`src/rtl/i2c_slave_rx_if.sv`:
```
// Bus bundle for the I2C slave receiver: pad-level scl/sda plus the
// downstream byte handshake and status flags.
interface i2c_slave_rx_if;
    logic       scl_i;
    logic       sda_i;
    logic       sda_o;
    logic [7:0] rx_data;
    logic       rx_valid;
    logic       rx_ready;
    logic       rx_first;
    logic       busy;
    logic       stop_det;
    logic       ovf;

    modport slave (
        input  scl_i, sda_i, rx_ready,
        output sda_o, rx_data, rx_valid, rx_first, busy, stop_det, ovf
    );

    modport master (
        output scl_i, sda_i, rx_ready,
        input  sda_o, rx_data, rx_valid, rx_first, busy, stop_det, ovf
    );
endinterface

```
`src/rtl/i2c_slave_rx.sv`:
```
// I2C slave receiver: synchronises and glitch-filters scl/sda, detects
// START/STOP/repeated START, matches a 7-bit address and receives
// master-write bytes into a valid/ready output register, ACKing each byte
// only while the downstream register has room and the byte budget allows.
module i2c_slave_rx #(
    parameter logic [6:0] DEV_ADDR    = 7'h3C,
    parameter int         SYNC_STAGES = 2,
    parameter int         FILTER_LEN  = 3,
    parameter int         MAX_BYTES   = 16
) (
    input  logic            clk,
    input  logic            rst,
    i2c_slave_rx_if.slave   bus
);
    localparam int                CNT_W   = $clog2(MAX_BYTES + 1);
    localparam logic [CNT_W-1:0] MAX_CNT = CNT_W'(MAX_BYTES);

    typedef enum logic [2:0] {
        IDLE     = 3'd0,
        ADDR     = 3'd1,
        ADDR_ACK = 3'd2,
        DATA     = 3'd3,
        DATA_ACK = 3'd4,
        IGNORE   = 3'd5
    } state_t;

    logic [SYNC_STAGES-1:0] scl_sync_r, sda_sync_r;
    logic [FILTER_LEN-1:0]  scl_hist_r, sda_hist_r;
    logic                   scl_f_r, sda_f_r, scl_d_r, sda_d_r;
    logic                   scl_rise_s, scl_fall_s, start_s, stop_s;

    state_t                 state_r, state_s;
    logic [2:0]             bit_cnt_r, bit_cnt_s;
    logic [6:0]             shift_r, shift_s;
    logic [7:0]             byte_s;
    logic                   ack_r, ack_s;
    logic                   ack_drv_r, ack_drv_s;
    logic [CNT_W-1:0]       byte_cnt_r, byte_cnt_s;
    logic                   sda_o_r, sda_o_s;
    logic                   busy_r, busy_s;
    logic                   load_s, ovf_set_s, room_s;
    logic [7:0]             rx_data_r;
    logic                   rx_valid_r, rx_first_r, stop_det_r, ovf_r;

    // Synchroniser, run-length filter and previous-level registers per line
    always_ff @(posedge clk) begin
        if (rst) begin
            scl_sync_r <= {SYNC_STAGES{1'b1}};
            sda_sync_r <= {SYNC_STAGES{1'b1}};
            scl_hist_r <= {FILTER_LEN{1'b1}};
            sda_hist_r <= {FILTER_LEN{1'b1}};
            scl_f_r    <= 1'b1;
            sda_f_r    <= 1'b1;
            scl_d_r    <= 1'b1;
            sda_d_r    <= 1'b1;
        end else begin
            scl_sync_r <= {scl_sync_r[SYNC_STAGES-2:0], bus.scl_i};
            sda_sync_r <= {sda_sync_r[SYNC_STAGES-2:0], bus.sda_i};
            scl_hist_r <= FILTER_LEN'({scl_hist_r, scl_sync_r[SYNC_STAGES-1]});
            sda_hist_r <= FILTER_LEN'({sda_hist_r, sda_sync_r[SYNC_STAGES-1]});
            if (&scl_hist_r)       scl_f_r <= 1'b1;
            else if (~|scl_hist_r) scl_f_r <= 1'b0;
            else                   scl_f_r <= scl_f_r;
            if (&sda_hist_r)       sda_f_r <= 1'b1;
            else if (~|sda_hist_r) sda_f_r <= 1'b0;
            else                   sda_f_r <= sda_f_r;
            scl_d_r <= scl_f_r;
            sda_d_r <= sda_f_r;
        end
    end

    assign scl_rise_s = scl_f_r & ~scl_d_r;
    assign scl_fall_s = ~scl_f_r & scl_d_r;
    assign start_s    = ~sda_f_r & sda_d_r & scl_f_r;
    assign stop_s     = sda_f_r & ~sda_d_r & scl_f_r;
    assign byte_s     = {shift_r, sda_f_r};
    assign room_s     = ~rx_valid_r | bus.rx_ready;

    // Next-state and datapath decisions; bus conditions override bit sampling
    always_comb begin
        state_s    = state_r;
        bit_cnt_s  = bit_cnt_r;
        shift_s    = shift_r;
        ack_s      = ack_r;
        ack_drv_s  = ack_drv_r;
        byte_cnt_s = byte_cnt_r;
        sda_o_s    = sda_o_r;
        busy_s     = busy_r;
        load_s     = 1'b0;
        ovf_set_s  = 1'b0;
        if (stop_s) begin
            state_s   = IDLE;
            sda_o_s   = 1'b1;
            busy_s    = 1'b0;
            ack_drv_s = 1'b0;
            bit_cnt_s = 3'd0;
        end else if (start_s) begin
            state_s    = ADDR;
            bit_cnt_s  = 3'd0;
            byte_cnt_s = {CNT_W{1'b0}};
            sda_o_s    = 1'b1;
            ack_drv_s  = 1'b0;
        end else begin
            case (state_r)
                IDLE: begin
                    sda_o_s = 1'b1;
                end
                ADDR: begin
                    if (scl_rise_s) begin
                        shift_s   = byte_s[6:0];
                        bit_cnt_s = bit_cnt_r + 3'd1;
                        if (bit_cnt_r == 3'd7) begin
                            state_s = ADDR_ACK;
                            ack_s   = (byte_s[7:1] == DEV_ADDR) && !byte_s[0];
                            busy_s  = (byte_s[7:1] == DEV_ADDR) && !byte_s[0];
                        end else begin
                            state_s = ADDR;
                        end
                    end else begin
                        state_s = ADDR;
                    end
                end
                ADDR_ACK, DATA_ACK: begin
                    if (scl_fall_s) begin
                        if (!ack_drv_r) begin
                            sda_o_s   = ~ack_r;
                            ack_drv_s = 1'b1;
                        end else begin
                            sda_o_s   = 1'b1;
                            ack_drv_s = 1'b0;
                            state_s   = ack_r ? DATA : IGNORE;
                        end
                    end else begin
                        state_s = state_r;
                    end
                end
                DATA: begin
                    if (scl_rise_s) begin
                        shift_s   = byte_s[6:0];
                        bit_cnt_s = bit_cnt_r + 3'd1;
                        if (bit_cnt_r == 3'd7) begin
                            state_s = DATA_ACK;
                            if ((byte_cnt_r < MAX_CNT) && room_s) begin
                                load_s     = 1'b1;
                                ack_s      = 1'b1;
                                byte_cnt_s = byte_cnt_r + CNT_W'(1);
                            end else begin
                                ack_s     = 1'b0;
                                ovf_set_s = (byte_cnt_r < MAX_CNT);
                            end
                        end else begin
                            state_s = DATA;
                        end
                    end else begin
                        state_s = DATA;
                    end
                end
                IGNORE: begin
                    sda_o_s = 1'b1;
                end
                default: begin
                    state_s = IDLE;
                    sda_o_s = 1'b1;
                end
            endcase
        end
    end

    // Protocol state registers
    always_ff @(posedge clk) begin
        if (rst) begin
            state_r    <= IDLE;
            bit_cnt_r  <= 3'd0;
            shift_r    <= 7'd0;
            ack_r      <= 1'b0;
            ack_drv_r  <= 1'b0;
            byte_cnt_r <= {CNT_W{1'b0}};
            sda_o_r    <= 1'b1;
            busy_r     <= 1'b0;
            stop_det_r <= 1'b0;
            ovf_r      <= 1'b0;
        end else begin
            state_r    <= state_s;
            bit_cnt_r  <= bit_cnt_s;
            shift_r    <= shift_s;
            ack_r      <= ack_s;
            ack_drv_r  <= ack_drv_s;
            byte_cnt_r <= byte_cnt_s;
            sda_o_r    <= sda_o_s;
            busy_r     <= busy_s;
            stop_det_r <= stop_s;
            ovf_r      <= ovf_r | ovf_set_s;
        end
    end

    // Output byte register; a new load wins over consumption in the same cycle
    always_ff @(posedge clk) begin
        if (rst) begin
            rx_data_r  <= 8'd0;
            rx_valid_r <= 1'b0;
            rx_first_r <= 1'b0;
        end else if (load_s) begin
            rx_data_r  <= byte_s;
            rx_valid_r <= 1'b1;
            rx_first_r <= (byte_cnt_r == {CNT_W{1'b0}});
        end else if (rx_valid_r && bus.rx_ready) begin
            rx_valid_r <= 1'b0;
        end else begin
            rx_valid_r <= rx_valid_r;
        end
    end

    assign bus.sda_o    = sda_o_r;
    assign bus.rx_data  = rx_data_r;
    assign bus.rx_valid = rx_valid_r;
    assign bus.rx_first = rx_first_r;
    assign bus.busy     = busy_r;
    assign bus.stop_det = stop_det_r;
    assign bus.ovf      = ovf_r;
endmodule

```
`src/flat_wrapper.sv`:
```
// flat-port wrapper written by rule: the top's interface ports become plain ports
module i2c_slave_rx_flat 
#(
    parameter logic [6:0] DEV_ADDR    = 7'h3C,
    parameter int         SYNC_STAGES = 2,
    parameter int         FILTER_LEN  = 3,
    parameter int         MAX_BYTES   = 16
)
  (clk, rst, bus_scl_i, bus_sda_i, bus_rx_ready, bus_sda_o, bus_rx_data, bus_rx_valid, bus_rx_first, bus_busy, bus_stop_det, bus_ovf);
  i2c_slave_rx_if bus_i ();
  input  logic clk;
  input  logic rst;
  input wire logic [$bits(bus_i.scl_i)-1:0] bus_scl_i;
  input wire logic [$bits(bus_i.sda_i)-1:0] bus_sda_i;
  input wire logic [$bits(bus_i.rx_ready)-1:0] bus_rx_ready;
  output wire logic [$bits(bus_i.sda_o)-1:0] bus_sda_o;
  output wire logic [$bits(bus_i.rx_data)-1:0] bus_rx_data;
  output wire logic [$bits(bus_i.rx_valid)-1:0] bus_rx_valid;
  output wire logic [$bits(bus_i.rx_first)-1:0] bus_rx_first;
  output wire logic [$bits(bus_i.busy)-1:0] bus_busy;
  output wire logic [$bits(bus_i.stop_det)-1:0] bus_stop_det;
  output wire logic [$bits(bus_i.ovf)-1:0] bus_ovf;
  assign bus_i.scl_i = bus_scl_i;
  assign bus_i.sda_i = bus_sda_i;
  assign bus_i.rx_ready = bus_rx_ready;
  assign bus_sda_o = bus_i.sda_o;
  assign bus_rx_data = bus_i.rx_data;
  assign bus_rx_valid = bus_i.rx_valid;
  assign bus_rx_first = bus_i.rx_first;
  assign bus_busy = bus_i.busy;
  assign bus_stop_det = bus_i.stop_det;
  assign bus_ovf = bus_i.ovf;
  i2c_slave_rx #(.DEV_ADDR(DEV_ADDR), .SYNC_STAGES(SYNC_STAGES), .FILTER_LEN(FILTER_LEN), .MAX_BYTES(MAX_BYTES)) u_core (.clk(clk), .rst(rst), .bus(bus_i));
endmodule
```
`config.mk`:
```
export PLATFORM = ihp-sg13g2
export DESIGN_NAME = i2c_slave_rx_flat
export DESIGN_NICKNAME = d
export VERILOG_FILES = /design/src/rtl/i2c_slave_rx_if.sv /design/src/rtl/i2c_slave_rx.sv /design/src/flat_wrapper.sv
export SDC_FILE = /design/constraint.sdc
export NUM_CORES = 1
export LEC_CHECK = 0
export BUFFER_PORTS_ARGS = -buffer_cell sg13g2_buf_4
export CAP_MARGIN = 25
export CORE_ASPECT_RATIO = 1.5
export CORE_MARGIN = 24
export CORE_UTILIZATION = 53
export DETAILED_ROUTE_END_ITERATION = 10
export GPL_TIMING_DRIVEN = 1
export PLACE_DENSITY = 0.77
export RECOVER_POWER = 25
export SLEW_MARGIN = 20
export SYNTH_ARGS = -nofsm -noshare
export SYNTH_HDL_FRONTEND = slang
export SYNTH_SLANG_ARGS = --single-unit
export TNS_END_PERCENT = 20
```
`constraint.sdc`:
```
create_clock -name clk -period 1.1 [get_ports clk]
set_input_delay 0.055 -clock clk [delete_from_list [all_inputs] [get_ports clk]]
set_output_delay 0.055 -clock clk [all_outputs]
set_load 0.02 [all_outputs]
```
==> impl_metrics.csv, run 1 <==
group,metric,value,unit
outcome,outcome,"complete, no violations",
setup_path,crit_path_top_delay_cell,"nor4_2",
drt,via_count,1856,
timing,slew_violations,0,
logic_synthesis,yosys-top-cells-count,"dfrbpq_1 (48), nand2_1 (37), a21oi_1 (32), or2_1 (16)",
hold_path,min_path_cells,3,
logic_synthesis,yosysWarningCount,1,
clocking,numCtsBuffers,9,
cells_and_area,area_delta_synth_final,24.9,%
floorplanning,n_tap_cell,0,
logic_synthesis,synth-xor-area-share,3.14,%
logic_synthesis,synth_comb_area_leader,"simple AND/OR/NAND/NOR gates",
place,io_buffers,18,
logic_synthesis,synthTopCellsByArea,"dfrbpq_1 (57%), a21oi_1 (7.0%), nand2_1 (6.5%), or2_1 (3.5%), nand3_1 (2.2%)",
setup_path,path_cells,"nand2b_2, nor4_2, nand3_1, buf_4, buf_1, nand2_1, a21oi_1",
setup_path,cp.arrival,1.19,ns
drt,wl_metal4,304,um
timing,setup_slack,0.0209,ns
logic_synthesis,post-synth-top-area-cell,"dfrbpq_1",
floorplanning,fp.coreArea,7620,um^2
grt,antenna_found_initial,0,
logic_synthesis,synth_simple_gate_area_share,23.8,%
hold_path,whs_endpoint,"u_core.byte_cnt_r[4]",
drt,wl,6.95,mm
floorplanning,dieArea,18800,um^2
floorplanning,initial_core_util,54.5,%
timing,grt_setup_unrepaired,"yes",
clocking,cts_max_level,3,
drt,viasPerCell,5.41,
setup_path,critPathTopFamily,"simple AND/OR/NAND/NOR gates",
logic_synthesis,syn_avg_cell_area,17.4,um^2
drt,postRouteAntennaNets,0,
setup_path,rr_worst_depth,7,
cells_and_area,fin_cells,343,
setup_path,path_buf_inv,2,
hold_path,hold_start,"rst",
power_and_ir_drop,vdd_drop_max,4.16,mV
setup_path,endpoint_kind,"flop",
drt,wl_per_cell,20.3,um
logic_synthesis,syn-cell-area,4150,um^2
timing,period_share,98.1,%
setup_path,required,1.21,ns
floorplanning,fp.dieH,156,um
grt,grt_max_degree,9,
cells_and_area,final_nets,350,
logic_synthesis,synth_compound_area_share,10.5,%
logic_synthesis,yosysSeqAreaShare,56.6,%
grt,grt_pass1_wl,11.3,mm
setup_path,start_kind,"flop",
clocking,cts_num_sinks,48,
floorplanning,die_w,120,um
clocking,insertion_delay,0.23,ns
grt,grt-ovfl-total,0,
drt,wl_metal3,2.43,mm
grt,track_usage,5.49,%
run,max_cap_violations,0,
logic_synthesis,synthCells,239,
drt,drtIter0Drc,105,
setup_path,r2r-start,"u_core.state_r[2]",
cells_and_area,drive_gt1_share,17.5,%
cells_and_area,nFillCells,376,
place,dp_cells,328,
grt,grt_pass1_vias,1833,
timing,slew_headroom,91.6,%
setup_path,path_class,"reg -> reg",
clocking,clk_path_buf_depth,2,
place,gp_congestion,0.478,
timing,hold_viol,0,
timing,skew,0.00666,ns
timing,max_freq,927,MHz
drt,drc,0,
clocking,tritoncts,"built",
setup_path,max_stage_delay,0.20,ns
drt,wl_metal2,4.21,mm
setup_path,crit_fanout,6,
timing,fanout_violations,0,
power_and_ir_drop,leakagePower,177,nW
setup_path,reg2reg_to,"u_core.bus.rx_first",
cells_and_area,n_antenna_cell,0,
timing,finalSetupViolations,0,
logic_synthesis,synth_ff_type,"dfrbpq_1",
power_and_ir_drop,powerDensity,583,nW/um^2
clocking,path_clk_slew,0.05,ns
logic_synthesis,netlist.area_leader.share,56.6,%
place,dp_slack,-0.0440,ns
floorplanning,core.rowCount,28,
clocking,root_buffer,"buf_4",
logic_synthesis,synthMuxAreaShare,0.873,%
place,place_hpwl,5.41,mm
setup_path,startpoint,"u_core.state_r[2]",
drt,drt-pass1-iter-count,4,
setup_path,reg2reg_slack,0.02,ns
logic_synthesis,yosysMostFrequentCell,"dfrbpq_1",
floorplanning,ios,19,
logic_synthesis,synth.distinct_cells,33,
timing,finalCriticalPeriod,1.08,ns
timing,worst_pin_slew,0.210,ns
hold_path,min_path_type,"in -> reg",
logic_synthesis,synth-seq-cells,48,
area by class of cell:
| class | count | area (um^2) | share of cell area, % |
|---|---|---|---|
| multi-input combinational | 168 | 1660 | 31.9 |
| clock buffer | 9 | 131 | 2.52 |
| timing repair buffer | 58 | 626 | 12.1 |
| sequential | 48 | 2360 | 45.4 |
| tie | 48 | 348 | 6.71 |
| inverter | 12 | 70.8 | 1.36 |
routing by layer:
| metal | global-route usage, % | vias to the layer above | part of all wire, % |
|---|---|---|---|
| Metal5 | 0 | - | 0.072 |
| Metal4 | 0 | 2 | 4.4 |
| Metal3 | 6.68 | 63 | 35 |
| Metal2 | 16.4 | 787 | 61 |
| Metal1 | - | 1004 | - |
where the power goes:
part / internal, mW / switching (mW) / total (mW)
combinational: 0.0229 / 0.0426 / 0.0655
sequential: 2.30 / 0.00238 / 2.30
clock: 0.301 / 0.361 / 0.661
total: 2.62 / 0.406 / 3.03
worst max path at each step:
stage / end / slack (ns) / depth (start not counted)
2_1_floorplan: u_core.bus.rx_first / 0.04 / 6
3_3_place_gp: u_core.bus.busy / -0.03 / 6
3_5_place_dp: u_core.bus.busy / -0.04 / 6
4_1_cts: u_core.bus.rx_data[4] / 0.01 / 6
5_1_grt: u_core.bus.ovf / -0.04 / 6
6_report: u_core.bus.rx_first / 0.02 / 7
layout by cell type (no fill, tap or decap), types with 2 or more instances in the layout:
master,count
a21o_1,3
a21oi_1,28
a21oi_2,4
a22oi_1,2
buf_1,29
buf_2,5
buf_4,29
buf_8,2
dfrbpq_1,45
dfrbpq_2,3
dlygate4sd3_1,2
inv_1,11
mux2_1,2
nand2_1,32
nand2_2,5
nand2b_1,6
nand2b_2,3
nand3_1,10
nand3b_1,3
nand4_1,4
nor2_1,10
nor2_2,2
nor2b_1,6
nor2b_2,2
nor3_1,3
nor4_1,3
nor4_2,2
o21ai_1,8
or2_1,16
tiehi,48
xnor2_1,4
xor2_1,5
per-stage QoR:
| stage | utilization [%] | area [um^2] | TNS (ns) | hold WS (ns) | total power [mW] |
|---|---|---|---|---|---|
| after detailed placement | 64.5 | 4920 | -0.0440 | 0.238 | 2.38 |
| after floorplan | - | 4500 | 0 | 0.128 | 2.36 |
| after CTS | 66.5 | 5070 | 0 | 0.00296 | 3.04 |
| final | 68.1 | 5190 | 0 | 0.0670 | 3.03 |
| after global placement | 64.5 | 4920 | -0.0299 | 0.234 | 2.38 |
| after global routing | 68.1 | 5190 | -0.327 | 0.0540 | 3.11 |
sequential cells by signal (all words and copies together) (netlist names), 2 cells and up:
register / count
u_core.sda_hist_r: 3
u_core.sda_sync_r: 2
u_core.state_r: 3
u_core.bus.rx_data: 8
u_core.shift_r: 7
u_core.bit_cnt_r: 3
u_core.byte_cnt_r: 5
u_core.scl_sync_r: 2
u_core.scl_hist_r: 3
what timing repair did:
| action | in CTS | in global routing |
|---|---|---|
| resized for setup | 1 | 20 |
| setup buffers | 0 | 4 |
| hold buffers | 1 | 1 |
| setup endpoints to repair | 2 | 19 |
| endpoints found under the hold margin | 1 | 1 |
| pin swaps | 1 | 15 |
worst min-delay path: stages:
cell	delay (ns)
buf_4	0.09
nand2b_1	0.09
nor2_1	0.04
cell families after synthesis:
| family | after synthesis |
|---|---|
| mux | 2 |
| buf+inv | 22 |
| xor+xnor | 9 |
| flops | 48 |
| simple gates | 111 |
| compound gates | 46 |
| other cells | 1 |
Power figures use the tool's default switching activity.
==> inputs of run 2 (changes only) <==
Settings changed: CORE_UTILIZATION 53 to 58, PLACE_DENSITY 0.77 to 0.8.
Clock period 1.1 ns to 1.2 ns, I/O delays scaled along.
==> impl_metrics.csv, run 2 (synthesis gave the netlist of run 1 again) <==
group,metric,value,unit
outcome,outcome,"complete, no violations",
drt,postRouteAntennaNets,0,
clocking,insertion_delay,0.23,ns
setup_path,crit_fanout,6,
drt,wl,6.43,mm
clocking,numCtsBuffers,9,
place,io_buffers,18,
timing,holdWs,0.0693,ns
run,max_cap_violations,0,
grt,grt_pass1_vias,1713,
setup_path,reg2reg_slack,0.07,ns
hold_path,min_path_type,"in -> reg",
floorplanning,fp.coreArea,6750,um^2
timing,worst_pin_slew,0.225,ns
drt,viasPerCell,5.35,
grt,antenna_found_initial,0,
drt,drtIter0Drc,82,
setup_path,startpoint,"u_core.scl_f_r",
grt,grt-ovfl-total,0,
drt,via_count,1759,
power_and_ir_drop,vdd_drop_max,6.46,mV
power_and_ir_drop,powerDensity,563,nW/um^2
timing,period_share,94.0,%
timing,finalCriticalPeriod,1.13,ns
cells_and_area,largest_reg_flops,8,
cells_and_area,drive_gt1_share,8.21,%
setup_path,start_kind,"flop",
drt,wl_per_cell,19.5,um
timing,slew_headroom,91.0,%
place,dp_slack,0.0923,ns
setup_path,cp.arrival,1.25,ns
clocking,cts_max_level,3,
setup_path,rr_worst_depth,6,
setup_path,reg2reg_to,"u_core.byte_cnt_r[0]",
setup_path,path_cells,"nor2b_2, nor2b_2, buf_1, a21oi_1, or2_1, a21o_1",
clocking,cts_num_sinks,48,
setup_path,max_stage_delay,0.23,ns
floorplanning,fp.dieH,152,um
power_and_ir_drop,leakagePower,134,nW
setup_path,crit_top_cell,"nor2b_2",
timing,finalSetupViolations,0,
floorplanning,n_tap_cell,0,
cells_and_area,n_antenna_cell,0,
timing,setup_slack,0.0725,ns
place,place_hpwl,5.01,mm
timing,max_freq,887,MHz
setup_path,worstSetupEndpoint,"u_core.byte_cnt_r[0]",
cells_and_area,final_cell_mix,"dfrbpq_1 (48), tiehi (48), nand2_1 (37)",
timing,fanout_violations,0,
floorplanning,core.rowCount,26,
grt,grt_pass1_wl,10.3,mm
hold_path,min_path_cells,3,
cells_and_area,nFillCells,326,
cells_and_area,final_nets,336,
setup_path,cp_num_cells,6,
floorplanning,die_w,117,um
floorplanning,initial_core_util,61.6,%
floorplanning,ios,19,
setup_path,r2r-start,"u_core.scl_f_r",
cells_and_area,area_delta_synth_final,18.2,%
setup_path,critPathTopFamily,"simple AND/OR/NAND/NOR gates",
grt,track_usage,5.17,%
clocking,clk_path_buf_depth,2,
clocking,root_buffer,"buf_4",
place,gp_congestion,0.472,
clocking,path_clk_slew,0.05,ns
setup_path,path_buf_inv,1,
timing,slew_violations,0,
setup_path,endpoint_kind,"flop",
drt,drc,0,
setup_path,crit_path_top_delay_cell,"dfrbpq_1",
setup_path,required,1.32,ns
timing,skew,0.00626,ns
timing,hold_viol,0,
grt,grt_max_degree,9,
setup_path,path_class,"reg -> reg",
floorplanning,dieArea,17800,um^2
clocking,tritoncts,"built",
drt,drt-pass1-iter-count,4,
-- run 2: changes by cell type in the layout (fill, tap and decap cells not counted), moves of 3 or more --
cell | before | now
dfrbpq_2 | 3 | 0
nand2_1 | 32 | 37
a21oi_1 | 28 | 32
dfrbpq_1 | 45 | 48
nand2_2 | 5 | 0
buf_2 | 5 | 2
a21oi_2 | 4 | 0
buf_4 | 29 | 18
-- run 2: repair_timing --
item,4_1_cts,5_1_grt
hold buffers,1,2
setup buffers,0,4
endpoints found under the setup margin,0,9
hold endpoints to repair,1,2
resized for setup,0,2
-- run 2: layout make-up --
class                      count  area [um^2]  share of cell area [%]
inverter                      12         70.8                    1.44
clock buffer                   9          131                    2.66
multi-input combinational    168         1590                    32.5
tie                           48          348                    7.09
timing repair buffer          44          415                    8.46
sequential                    48         2350                    47.9
-- run 2: through the flow --
stage	power, mW	std cells	TNS (ns)	instance area [um^2]	utilization [%]
3_5_place_dp	2.18	313	0	4780	70.9
4_1_cts	2.78	323	0	4930	73.1
2_1_floorplan	2.17	286	0	4500	-
6_report	2.77	329	0	4910	72.8
5_1_grt	2.85	329	-0.0224	4910	72.8
3_3_place_gp	2.18	313	0	4780	70.9
-- run 2: how the worst min path moves through the flow --
stage                      start                    to  slack [ns]
floorplan                    rst   u_core.bus.stop_det        0.13
global placement             rst   u_core.bus.rx_valid        0.21
detailed placement           rst   u_core.bus.rx_valid        0.21
CTS                    bus_scl_i  u_core.scl_sync_r[0]       0.002
global route        bus_rx_ready   u_core.bus.rx_valid        0.07
finish              bus_rx_ready   u_core.bus.rx_valid        0.07
-- run 2: where the power goes --
group,total [mW],switching [mW],internal (mW)
sequential,2.11,0.00201,2.10
clock,0.603,0.327,0.276
combinational,0.0565,0.0367,0.0197
-- run 2: worst min-delay path, cell delays in order --
cell and delay (ns):
buf_4 0.07, nand2b_1 0.08, a21oi_1 0.06
-- run 2: per-layer routing --
metal	part of all wire [%]	vias to the layer above	track usage (%)	wire [um]
Metal5	0	-	0	0
Metal4	4.1	0	0.155	261
Metal3	37	46	7.25	2360
Metal2	59	740	14.0	3800
Metal1	-	973	-	-
==> inputs of run 3 (changes only) <==
Settings changed: SETUP_SLACK_MARGIN set to 0.5.
==> impl_metrics.csv, run 3 (synthesis gave the netlist of run 1 again) <==
group,metric,value,unit
setup_path,max_stage_delay,0.19,ns
outcome,outcome,"complete, no violations",
drt,via_count,1868,
cells_and_area,drive_gt1_share,14.9,%
setup_path,path_cells,"nand2b_2, nor4_2, and3_1, buf_4, nand2_1, a21oi_2",
drt,wl_metal4,370,um
floorplanning,ios,19,
power_and_ir_drop,switching_power,0.394,mW
setup_path,crit_path_top_delay_cell,"dfrbpq_2",
timing,fin_tns_setup,0,ns
hold_path,min_path_cells,3,
cells_and_area,area.sequential,2360,um^2
floorplanning,die_w,117,um
hold_path,min_path_type,"in -> reg",
cells_and_area,largest_reg_flops,8,
cells_and_area,final_core_util,76.7,%
place,dp_slack,0.00996,ns
clocking,numCtsBuffers,9,
grt,antenna_found_initial,0,
cells_and_area,n_antenna_cell,0,
drt,drtIter0Drc,185,
cells_and_area,area_delta_synth_final,24.5,%
timing,worst_pin_slew,0.189,ns
floorplanning,initial_core_util,61.6,%
cells_and_area,multiInputGateArea,1640,um^2
setup_path,start_kind,"flop",
clocking,insertion_delay,0.23,ns
run,max_cap_violations,0,
drt,postRouteAntennaNets,0,
power_and_ir_drop,total_power,2.85,mW
clocking,tritoncts,"built",
cells_and_area,final_cell_mix,"tiehi (48), dfrbpq_1 (44), buf_1 (38)",
power_and_ir_drop,pwr-share-clk,24.0,%
setup_path,cp.arrival,1.16,ns
timing,fanout_violations,0,
grt,grt-ovfl-total,0,
drt,drt-pass1-iter-count,4,
setup_path,critPathTopFamily,"simple AND/OR/NAND/NOR gates",
drt,wl_metal3,2.55,mm
setup_path,reg2reg_slack,0.14,ns
clocking,cts_num_sinks,48,
place,dp_cells,315,
clocking,clk_path_buf_depth,2,
clocking,root_buffer,"buf_4",
cells_and_area,final_common_cell,"tiehi",
timing,skew,0.00459,ns
timing,slew_violations,0,
floorplanning,dieArea,17800,um^2
timing,max_freq,945,MHz
power_and_ir_drop,leakagePower,124,nW
timing,finalCriticalPeriod,1.06,ns
setup_path,path_class,"reg -> reg",
grt,grt_pass1_vias,1911,
place,io_buffers,18,
power_and_ir_drop,combPwrFrac,2.0,%
floorplanning,fp.coreArea,6750,um^2
drt,viasPerCell,5.37,
timing,setup_slack,0.141,ns
timing,slew_headroom,92.5,%
power_and_ir_drop,p_int,2.45,mW
grt,grt_pass1_wl,11.3,mm
setup_path,rr_worst_depth,6,
timing,hold_viol,0,
cells_and_area,nFillCells,303,
drt,wl_per_cell,19.3,um
floorplanning,fp.dieH,152,um
power_and_ir_drop,vdd_drop_max,4.85,mV
clocking,path_clk_slew,0.05,ns
timing,finalSetupViolations,0,
timing,period_share,88.2,%
cells_and_area,final_nets,349,
power_and_ir_drop,powerDensity,551,nW/um^2
place,place_hpwl,4.94,mm
drt,drc,0,
setup_path,crit_fanout,7,
grt,track_usage,5.65,%
floorplanning,n_tap_cell,0,
place,gp_congestion,0.484,
drt,wl,6.70,mm
power_and_ir_drop,seqPwrFrac,74.0,%
drt,wl_metal2,3.78,mm
setup_path,endpoint_kind,"flop",
clocking,cts_max_level,3,
setup_path,required,1.31,ns
setup_path,path_buf_inv,1,
power_and_ir_drop,p_sw_share,13.8,%
grt,grt_max_degree,9,
floorplanning,core.rowCount,26,
timing,grt_setup_unrepaired,"yes",
cells_and_area,fin_cells,348,
setup_path,cp_num_cells,6,
run 3: changes by cell type in the layout (fill, tap and decap cells not counted), sizes merged:
| cell | delta |
|---|---|
| buf | +19 |
| dlygate4sd2 | +1 |
| dlygate4sd3 | -1 |
run 3: worst min-delay path: stages:
cell and delay [ns]:
buf_4 0.07, nand2b_1 0.08, a21oi_1 0.05
run 3: final cells by class:
class	instances	area share [%]
clock buffer	15	3.37
inverter	12	1.37
multi-input combinational	168	31.8
sequential	48	45.6
tie	48	6.74
timing repair buffer	57	11.1
run 3: repair_timing:
item	4_1_cts	5_1_grt
endpoints found under the hold margin	2	0
gates resized for setup	12	9
setup endpoints to repair	35	35
pin swaps	4	3
setup buffers	12	4
hold buffers	2	0
run 3: power by group through the flow:
| stage | registers (mW) | clock network, mW | logic (mW) |
|---|---|---|---|
| 4_1_cts | 2.10 | 0.698 | 0.0547 |
| 6_report | 2.11 | 0.685 | 0.0570 |
| 3_3_place_gp | 2.13 | 0 | 0.0497 |
| 5_1_grt | 2.10 | 0.768 | 0.0648 |
| 3_5_place_dp | 2.13 | 0 | 0.0501 |
| 2_1_floorplan | 2.13 | 0 | 0.0335 |
run 3: final timing paths:
kind                            to                  from
min reg2reg   u_core.sda_sync_r[1]  u_core.sda_sync_r[0]
max reg2reg  u_core.bus.rx_data[2]     u_core.state_r[2]
max          u_core.bus.rx_data[2]     u_core.state_r[2]
min            u_core.bus.rx_valid          bus_rx_ready
run 3: routing by layer:
metal	up-vias	part of all wire [%]	GRT usage [%]
Metal5	-	0	0
Metal4	0	5.5	0.181
Metal3	58	38	7.85
Metal2	803	56	15.4
Metal1	1007	-	-
run 3: per-stage QoR:
stage / instance area [um^2] / hold slack, ns
2_1_floorplan: 4500 / 0.133
3_3_place_gp: 4790 / 0.240
3_5_place_dp: 4790 / 0.244
4_1_cts: 5150 / 0.0540
5_1_grt: 5170 / 0.0620
6_report: 5170 / 0.0610
